`config.mk`:
```
export PLATFORM = asap7
export DESIGN_NAME = q3_demux1to16_seq
export DESIGN_NICKNAME = d
export VERILOG_FILES = /design/src/rtl/q3_demux1to16_seq.sv
export SDC_FILE = /design/constraint.sdc
export NUM_CORES = 1
export LEC_CHECK = 0
export BUFFER_PORTS_ARGS = -buffer_cell BUFx2_ASAP7_75t_R
export CAP_MARGIN = 10
export CORE_MARGIN = 1
export CORE_UTILIZATION = 35
export CORNER = BC
export CTS_CLUSTER_SIZE = 16
export DETAILED_ROUTE_END_ITERATION = 8
export MAX_ROUTING_LAYER = M5
export RECOVER_POWER = 25
export SYNTH_ARGS = -nofsm -noshare
export SYNTH_HDL_FRONTEND = slang
export SYNTH_SLANG_ARGS = --single-unit
```
`constraint.sdc`:
```
# times in ps, capacitances in fF
create_clock -name clk -period 220 [get_ports clk]
set_input_delay 11 -clock clk [delete_from_list [all_inputs] [get_ports clk]]
set_output_delay 11 -clock clk [all_outputs]
set_load 5 [all_outputs]
```
`src/rtl/q3_demux1to16_seq.sv`:
```
// Serial-to-16-bit demux: bits land at index S; a completed word appears in A one cycle after its 16th bit.
// Backpressure: A is held until a_ready; a word completing while A is unconsumed is dropped and flags overrun.
module q3_demux1to16_seq (
   input  logic        clk,
   input  logic        rstn,
   input  logic        w,
   input  logic        w_valid,
   input  logic        clr,
   output logic [3:0]  S,
   output logic [15:0] A,
   output logic        a_valid,
   input  logic        a_ready,
   output logic        overrun
);

   typedef enum logic {
      EMPTY = 1'b0,
      FULL  = 1'b1
   } state_t;

   state_t      state_q;
   state_t      state_d;
   logic [3:0]  sel_q;
   logic [15:0] staging_q;
   logic [15:0] a_q;
   logic        overrun_q;
   logic        complete;
   logic [15:0] candidate;
   logic        load_a;

   // Bit 15 bypasses staging so the full word is available on the completion edge itself.
   assign complete  = w_valid && !clr && (sel_q == 4'hF);
   assign candidate = {w, staging_q[14:0]};
   assign load_a    = complete && ((state_q == EMPTY) || a_ready);

   always_ff @(posedge clk) begin
      if (!rstn) begin
         sel_q     <= 4'h0;
         staging_q <= 16'h0000;
      end else if (clr) begin
         sel_q     <= 4'h0;
         staging_q <= 16'h0000;
      end else if (w_valid) begin
         sel_q <= sel_q + 4'h1;
         if (complete) begin
            staging_q <= 16'h0000;
         end else begin
            staging_q[sel_q] <= w;
         end
      end
   end

   always_ff @(posedge clk) begin
      if (!rstn) begin
         state_q   <= EMPTY;
         a_q       <= 16'h0000;
         overrun_q <= 1'b0;
      end else begin
         state_q <= state_d;
         if (load_a) begin
            a_q <= candidate;
         end
         if (clr) begin
            overrun_q <= 1'b0;
         end else if (complete && (state_q == FULL) && !a_ready) begin
            overrun_q <= 1'b1;
         end
      end
   end

   always_comb begin
      state_d = state_q;
      case (state_q)
         EMPTY: begin
            if (complete) begin
               state_d = FULL;
            end
         end
         FULL: begin
            if (!complete && a_ready) begin
               state_d = EMPTY;
            end
         end
         default: state_d = EMPTY;
      endcase
   end

   always_comb begin
      a_valid = (state_q == FULL);
      S       = sel_q;
      A       = a_q;
      overrun = overrun_q;
   end

endmodule

```
==> impl_results.md, run 1 <==
* DRC Markers at 0
* Fin nets at 224
* Hold depth at 2
* Aggregate routed wire length at 394 um
* Worst Setup SP: S[3]
* M3 WL post-DR at 171 um
* Reg2Reg Launch Point: S[3]
* Register Area at 10.79 um2
* Initial Util at 0.3649
* Pin count of the biggest net entering global routing at 33
* Slew headroom at 0.8428
* Hpwl dp at 288.5 um
* Unrepaired setup endpoints after global routing: no
* Max FO, Critical Path at 32
* Final hold vios at 0
* Place WS at 41.32 ps
* CP endpoint: A[0]
* IO buf count at 27
* R2R setup slack at 38 ps
* Worst setup margin at 38.08 ps
* Main combinational cell family by area after synthesis: compound AO/OA/AOI/OAI gates
* Fraction of layout cells with a size suffix above 1 at 0.3303
* Syn_nets at 197
* Share of the synthesized area in the top cell type at 0.4389
* Static leakage at 16.84 nW
* I/O Pins at 28
* Post-CTS setup buffers at 0
* Type of origin of the critical path: flop
* Htree depth at 2
* GP Congestion at 0.4985
* Area fraction in and, or, nand and nor cells after synthesis at 0.1661
* Via count at 1622
* Clock skew at 3.083 ps
* Post-synth top cells: 40 x INVx1, 37 x DFFHQNx1, 18 x NAND2x1
* Via density at 5.835
* Worst-margin pin slew at 50.32 ps
* CTS tree: built
* Synth area leaders: DFFHQNx1 44%, OA211x2 7.6%, INVx1 7.1%
* DIE WIDTH at 10.38 um
* Synth Register Bits at 37
* First drt pass iteration count at 4
* Crit path kind: reg -> reg
* Post-synthesis sequential area ratio at 0.4389
* Yosys Warn Count at 1
* Max_cap viols at 0
* Row cnt at 30
* Synthesized area at 24.58 um2
* WP data required at 250 ps
* Routed len/inst at 1.417 um
* First-pass GRT wire length at 660 um
* XOR/XNOR Fraction of Synth Area at 0.006524
* Die height at 10.38 um
* Synth Flop Type: DFFHQNx1
* Post-Syn Instances at 191
* CP endpoint kind: flop
* Outcome: complete, no violations
* Vias in the first global route at 1494
* Fill cells at 367
* Async SR Flop Fraction at 0
* Initial DRC count at 37
* Number of antenna cells inserted at 0
* Largest area contributor in the netlist: DFFHQNx1
* Final hold slack at 1.589 ps
* Area occupied by multi-input gates at 10.45 um2
* Synth unique cells at 23
* Total power at 0.0003999 W
* Final antenna-violating net count at 0
* RR Endpoint: A[0]
* Die ar. at 107.7 um2
* Arrival time worst endpoint at 212 ps
* Tot GR Track Use at 0.06142
* Synthesis-to-finish area growth at 13.11%
* M2 Wirelength at 187 um
* HP Class: in -> reg
* R2r worst-path depth at 5
* Fin Setup TNS at 0 ps
* Clk root buf: BUFx2
* Grt ovf at 0
* Worst-path clk slew at 24 ps
* Final Critical Period at 181.9 ps
* Final setup fails at 0
* Period utilization at 0.8269
* Compound-cell area share of the yosys netlist at 0.2527
* Syn avg cell area at 0.1287 um2
* Core Region at 67.36 um2
* Clock Sinks at 37
* Post-synthesis adder-cell area fraction at 0
* Peak Freq at 5497 MHz
* Clock latency on the worst-skew pair at 38 ps
* TritonCTS Buffers at 5
* DR WL M4 at 21 um
* Peak VDD IR at 3420 uV
* Max-slew violation count at 0
* Most numerous cell in the Yosys netlist: INVx1
* Power per cell area at 14380 nW/um2
* Clock buffer depth at 2
worst max-delay path, cell delays in order (launching register included):
cell and delay, ps:
DFFHQNx1 40, OR3x2 31, OR5x1 36, BUFx6f 21, NAND2x1 13, OA211x2 21
sequential cells by signal (all words and copies together) (netlist names):
| signal | cells |
|---|---|
| A | 16 |
| S | 4 |
| a_valid | 1 |
| overrun | 1 |
| staging_q | 15 |
area by class of cell:
| type | instances | share of cell area |
|---|---|---|
| tap | 60 | 0.06293 |
| multi-input combinational | 101 | 0.3760 |
| inverter | 40 | 0.06293 |
| sequential | 37 | 0.3880 |
| clock buffer | 7 | 0.01993 |
| timing repair buffer | 33 | 0.09019 |
per-stage QoR:
stage / instance area [um2] / utilization / instances
after global placement: 27.03 / 0.4013 / 268
final: 27.80 / 0.4128 / 278
after detailed placement: 27.03 / 0.4013 / 268
after CTS: 27.73 / 0.4117 / 277
after global routing: 27.80 / 0.4128 / 278
after floorplan: 24.58 / - / 191
what timing repair did:
action                    in CTS  in global routing
hold endpoints to repair       3                  1
gates resized for setup        0                  0
hold buffers                   2                  1
placed cells by master (no fill, tap or decap), types with 2 or more instances in the layout:
cell type,n
OA211x2,16
AND4x1,2
AO32x1,12
BUFx3,2
BUFx2,36
DFFHQNx1,37
OR4x1,3
AO21x1,3
AOI21x1,14
INVx1,40
AND2x2,5
AND3x1,8
OA21x2,9
OR3x1,2
NOR2x1,4
NAND2x1,18
layer usage:
layer  track usage  vias up  part of all wire
M2          0.1135      845              0.47
M4         0.01785       17             0.053
M6               -        0                 0
M5         0.02050        0             0.033
M1               -      695                 -
M3         0.08107       65              0.43
M7               -        -                 0
report_power, final:
group | leakage [nW] | total [W] | internal, W | switching, W
clock | 0.348 | 0.000127 | 0.0000474 | 0.0000798
combinational | 10.4 | 0.0000190 | 0.00000617 | 0.0000128
sequential | 6.10 | 0.000254 | 0.000252 | 0.00000129
logic make-up after synthesis:
logic type,after synthesis
AO/OA/AOI/OAI,55
AND/OR/NAND/NOR,45
XOR/XNOR,1
buffers and inverters,53
flip-flops,37
worst min-delay path by stage:
stage          endpoint  slack (ps)     from
2_1_floorplan   overrun          18  a_ready
3_3_place_gp    overrun          33  a_ready
3_5_place_dp    overrun          33  a_ready
4_1_cts         a_valid         0.4     rstn
5_1_grt         a_valid         0.9     rstn
6_report        a_valid           2     rstn
No activity file was read; power rests on OpenSTA's default activity.
==> run 2, diff against run 1 <==
- clock period: 220 -> 160 ps (I/O delays scaled with it)
==> impl_results.md, run 2 (same netlist as run 1, synthesis figures left out) <==
* Outcome: complete, but fails checks
* Failing checks: setup timing
* Period utilization at 1.045
* Number of antenna cells inserted at 0
* Final antenna-violating net count at 0
* Hold depth at 4
* DIE WIDTH at 10.38 um
* Initial Util at 0.3649
* Static leakage at 18.96 nW
* Clock latency on the worst-skew pair at 38 ps
* Type of origin of the critical path: flop
* DRC Markers at 0
* Synthesis-to-finish area growth at 19.28%
* Highest-count cells in the layout ignoring fill and taps: 39 x INVx1, 37 x DFFHQNx1, 37 x BUFx2
* Max reg flops at 16
* Htree depth at 2
* Row cnt at 30
* Net Sw Power at 0.0001317 W
* Arrival time worst endpoint at 198 ps
* Max_cap viols at 0
* Clock Sinks at 37
* Max-slew violation count at 0
* Worst setup margin at -7.230 ps
* HP Class: in -> reg
* CTS tree: built
* WP data required at 191 ps
* Post-route insts no fill at 292
* I/O Pins at 28
* IO buf count at 27
* Most common cell after layout, fill and taps aside: INVx1
* Via count at 1668
* Crit path kind: reg -> reg
* Core Region at 67.36 um2
* Peak VDD IR at 3969 uV
* Power per cell area at 18990 nW/um2
* Total power at 0.0005567 W
* Routed len/inst at 1.432 um
* Tot GR Track Use at 0.06531
* Slew headroom at 0.8741
* Clock Power Share at 0.316
* Initial DRC count at 80
* TritonCTS Buffers at 5
* Comb pwr share at 0.059
* Worst-path clk slew at 24 ps
* First-pass GRT wire length at 705 um
* CP endpoint kind: flop
* Aggregate routed wire length at 418 um
* Pin count of the biggest net entering global routing at 27
* Final hold slack at 1.950 ps
* Final setup fails at 13
* Grt ovf at 0
* Final hold vios at 0
* Final Critical Period at 167.2 ps
* Seq pwr share at 0.625
* R2r worst-path depth at 5
* Peak Freq at 5980 MHz
* Internal Power at 0.0004250 W
* Via density at 5.712
* Hpwl dp at 312.1 um
* Fin nets at 238
* Worst-margin pin slew at 40.29 ps
* Max FO, Critical Path at 26
* Vias in the first global route at 1545
* Die height at 10.38 um
* Fraction of layout cells with a size suffix above 1 at 0.3879
* Clock skew at 2.783 ps
* GP Congestion at 0.5068
* Placed cell count at 280
* Clk root buf: BUFx2
* Clock buffer depth at 2
* Die ar. at 107.7 um2
* Switching Fraction at 0.2366
* First drt pass iteration count at 3
* Unrepaired setup endpoints after global routing: yes
==> run 2: cell types whose count changed in the layout (fill, tap and decap cells not counted), sizes merged <==
cell  delta
BUF     +14
==> run 2: timing repair <==
item,in CTS,in global routing
hold buffers,4,0
endpoints found under the setup margin,13,16
resized for setup,1,2
setup buffers,0,1
pin swaps,0,1
endpoints found under the hold margin,4,0
==> run 2: critical path, cell delays in order (launching register included) <==
cell and delay, ps:
DFFHQNx1 41, OR3x2 27, OR5x1 32, BUFx10 26, NAND2x1 11, OA211x2 20
==> run 2: area by class of cell <==
cell class	instances	area [um2]
timing repair buffer	47	3.835
multi-input combinational	101	10.63
inverter	40	1.764
fill	366	38.04
sequential	37	10.79
clock buffer	7	0.5540
tap	60	1.750
==> run 2: power groups by stage <==
stage,Sequential (W),Clock (W),Combinational [W]
3_5_place_dp,0.000362,0,0.0000310
2_1_floorplan,0.000362,0,0.0000219
5_1_grt,0.000348,0.000187,0.0000343
4_1_cts,0.000348,0.000179,0.0000331
3_3_place_gp,0.000362,0,0.0000310
6_report,0.000348,0.000176,0.0000326
==> run 2: final timing paths <==
check             slack (ps)            to  startpoint
setup / recovery          -7         A[10]        S[3]
hold / removal             2  staging_q[7]         clr
setup reg to reg          -7         A[10]        S[3]
hold reg to reg           37       overrun     overrun
==> run 2: metrics by stage <==
| stage | instance area, um2 | TNS, ps | utilization | setup WS [ps] |
|---|---|---|---|---|
| after global routing | 29.32 | -124.1 | 0.4353 | -11.04 |
| final | 29.32 | -75.29 | 0.4353 | -7.230 |
| after detailed placement | 28.29 | -76.94 | 0.4199 | -7.026 |
| after floorplan | 24.73 | -358.2 | - | -23.47 |
| after global placement | 28.29 | -56.56 | 0.4199 | -4.938 |
| after CTS | 29.19 | -37.16 | 0.4333 | -3.887 |
==> run 2: per-layer routing <==
metal  vias to the layer above  track usage  wire [um]
M1                         723            -          -
M3                          57      0.08678        181
M2                         869       0.1250        203
M7                           -            -          0
M6                           0            -          0
M4                          19      0.01785         19
M5                           0      0.01741         14
==> run 3, diff against run 2 <==
- ABC_AREA: default -> 1
==> impl_results.md, run 3 <==
* Outcome: complete, no violations
* Share of the synthesized area in the top cell type at 0.2966
* Critical path, cell by cell: BUFx6f, INVx3, NAND2x1, NOR3x1, OAI21x1, AOI21x1
* Static leakage at 28.35 nW
* Total power at 0.0006773 W
* Via density at 5.537
* Die ar. at 148.7 um2
* Synth unique cells at 26
* Core Region at 101.4 um2
* Vias in the first global route at 2149
* Via count at 2248
* Pin count of the biggest net entering global routing at 15
* Crit path kind: reg -> reg
* Peak Freq at 6446 MHz
* I/O Pins at 28
* Post-synthesis sequential area ratio at 0.2966
* Worst Setup SP: S[0]
* Period utilization at 0.9696
* Worst-margin pin slew at 63.81 ps
* Tot GR Track Use at 0.06871
* Min-delay src: a_ready
* IO buf count at 27
* Worst setup margin at 4.865 ps
* Htree depth at 2
* Initial DRC count at 20
* Post-Syn Instances at 273
* Fin nets at 337
* CTS tree: built
* Synth Flop Type: DFFHQNx1
* Syn avg cell area at 0.1332 um2
* First-pass GRT wire length at 1.010 mm
* Clock buffer depth at 2
* Hpwl dp at 480.4 um
* Routed len/inst at 1.470 um
* Type of origin of the critical path: flop
* CP endpoint kind: flop
* WP data required at 188 ps
* CP max-delay cell: DFFHQNx1
* Fraction of layout cells with a size suffix above 1 at 0.3645
* Synthesized area at 36.38 um2
* M3 WL post-DR at 280 um
* Aggregate routed wire length at 597 um
* Async SR Flop Fraction at 0
* Die height at 12.19 um
* Final antenna-violating net count at 0
* TritonCTS Buffers at 5
* Clock Sinks at 37
* Synth area leaders: DFFHQNx1 30%, OAI21x1 11%, NAND3x1 10%
* Clock skew at 3.831 ps
* Final Critical Period at 155.1 ps
* Fill cells at 540
* Clk root buf: BUFx2
* Place WS at 0.5176 ps
* Crit path largest cell delay at 44 ps
* Max reg flops at 16
* GP Congestion at 0.5520
* Post-synth top cells: 38 x INVx1, 37 x DFFHQNx1, 33 x OAI21x1
* M2 Wirelength at 271 um
* Synthesis-to-finish area growth at 20.24%
* Top Layer Used: M5
* Worst-path clk slew at 28 ps
* Arrival time worst endpoint at 183 ps
* Syn_nets at 279
* Grt ovf at 0
* Final setup fails at 0
* DRC Markers at 0
* Peak VDD IR at 6367 uV
* Most numerous cell in the Yosys netlist: INVx1
* Number of antenna cells inserted at 0
* Row cnt at 37
* Unrepaired setup endpoints after global routing: yes
* Max FO, Critical Path at 6
* Highest-count cells in the layout ignoring fill and taps: 38 x INVx1, 36 x DFFHQNx1, 36 x BUFx2
* Power per cell area at 15490 nW/um2
* Yosys Warn Count at 1
* First drt pass iteration count at 4
* HP Class: in -> reg
* Max_cap viols at 0
* Final hold vios at 0
* Synth Register Bits at 37
* Slew headroom at 0.8006
* Initial Util at 0.3587
* DR WL M4 at 31 um
* Reg2Reg Launch Point: S[0]
* Largest area contributor in the netlist: DFFHQNx1
* DIE WIDTH at 12.19 um
* Clock latency on the worst-skew pair at 40 ps
* Most common cell after layout, fill and taps aside: INVx1
* Max-slew violation count at 0
[run 3: changes by cell type after synthesis, sizes merged, moves of 6 or more]
cell   change
OAI21     +33
NOR2      +31
NAND3     +26
NOR3      +21
AND2      +16
OA211     -16
AO32      -12
OA21       -6
[run 3: cell type report]
| type | instances | area (um2) | share of cell area |
|---|---|---|---|
| multi-input combinational | 177 | 21.58 | 0.4933 |
| tap | 74 | 2.158 | 0.04933 |
| inverter | 43 | 2.027 | 0.04633 |
| timing repair buffer | 67 | 6.269 | 0.1433 |
| clock buffer | 8 | 0.9040 | 0.02067 |
| sequential | 37 | 10.80 | 0.2470 |
[run 3: metrics by stage]
| step | util | std cells | setup TNS, ps | cell area [um2] | hold WS [ps] |
|---|---|---|---|---|---|
| 6_report | 0.4313 | 406 | 0 | 43.74 | 3.258 |
| 5_1_grt | 0.4313 | 406 | -0.4296 | 43.74 | 1.438 |
| 4_1_cts | 0.4297 | 406 | 0 | 43.58 | 2.522 |
| 3_5_place_dp | 0.4155 | 392 | 0 | 42.14 | 30.59 |
| 3_3_place_gp | 0.4155 | 392 | 0 | 42.14 | 31.12 |
| 2_1_floorplan | - | 273 | 0 | 36.35 | 10.53 |
[run 3: worst paths after layout]
check / slack, ps / endpoint / cells past startpoint
hold / removal: 3 / a_valid / 4
hold reg to reg: 47 / overrun / 2
setup reg to reg: 5 / staging_q[5] / 6
setup / recovery: 5 / staging_q[5] / 6
[run 3: routing by layer]
metal | vias up | GRT usage
M1 | 976 | -
M2 | 1195 | 0.1262
M3 | 60 | 0.09902
M4 | 17 | 0.01951
M5 | 0 | 0.01327
M6 | 0 | -
M7 | - | -
[run 3: critical path, delay by kind of cell (launching register included)]
| kind | cells | cell delay [ps] |
|---|---|---|
| AND/OR/NAND/NOR | 2 | 43 |
| AO/OA/AOI/OAI | 2 | 21 |
| buffers and inverters | 2 | 31 |
| flip-flops | 1 | 44 |
[run 3: repair_timing]
action,in CTS,in global routing
endpoints found under the setup margin,6,7
endpoints found under the hold margin,6,0
setup buffers,2,0
hold buffers,4,0
resized for setup,1,4
gates cloned,0,0
[run 3: cell families after synthesis]
kind of cell           share of synthesized area
and+or+nand+nor                           0.4285
AOI/OAI and AO/OA                         0.1615
DFF                                       0.2966
buffers and inverters                     0.1134
[run 3: report_power, final]
part | leakage [nW] | total, W | internal, W | switching [W]
registers | 6.15 | 0.000348 | 0.000347 | 0.000000583
logic | 21.5 | 0.0000724 | 0.0000224 | 0.0000500
clock network | 0.718 | 0.000257 | 0.000135 | 0.000123
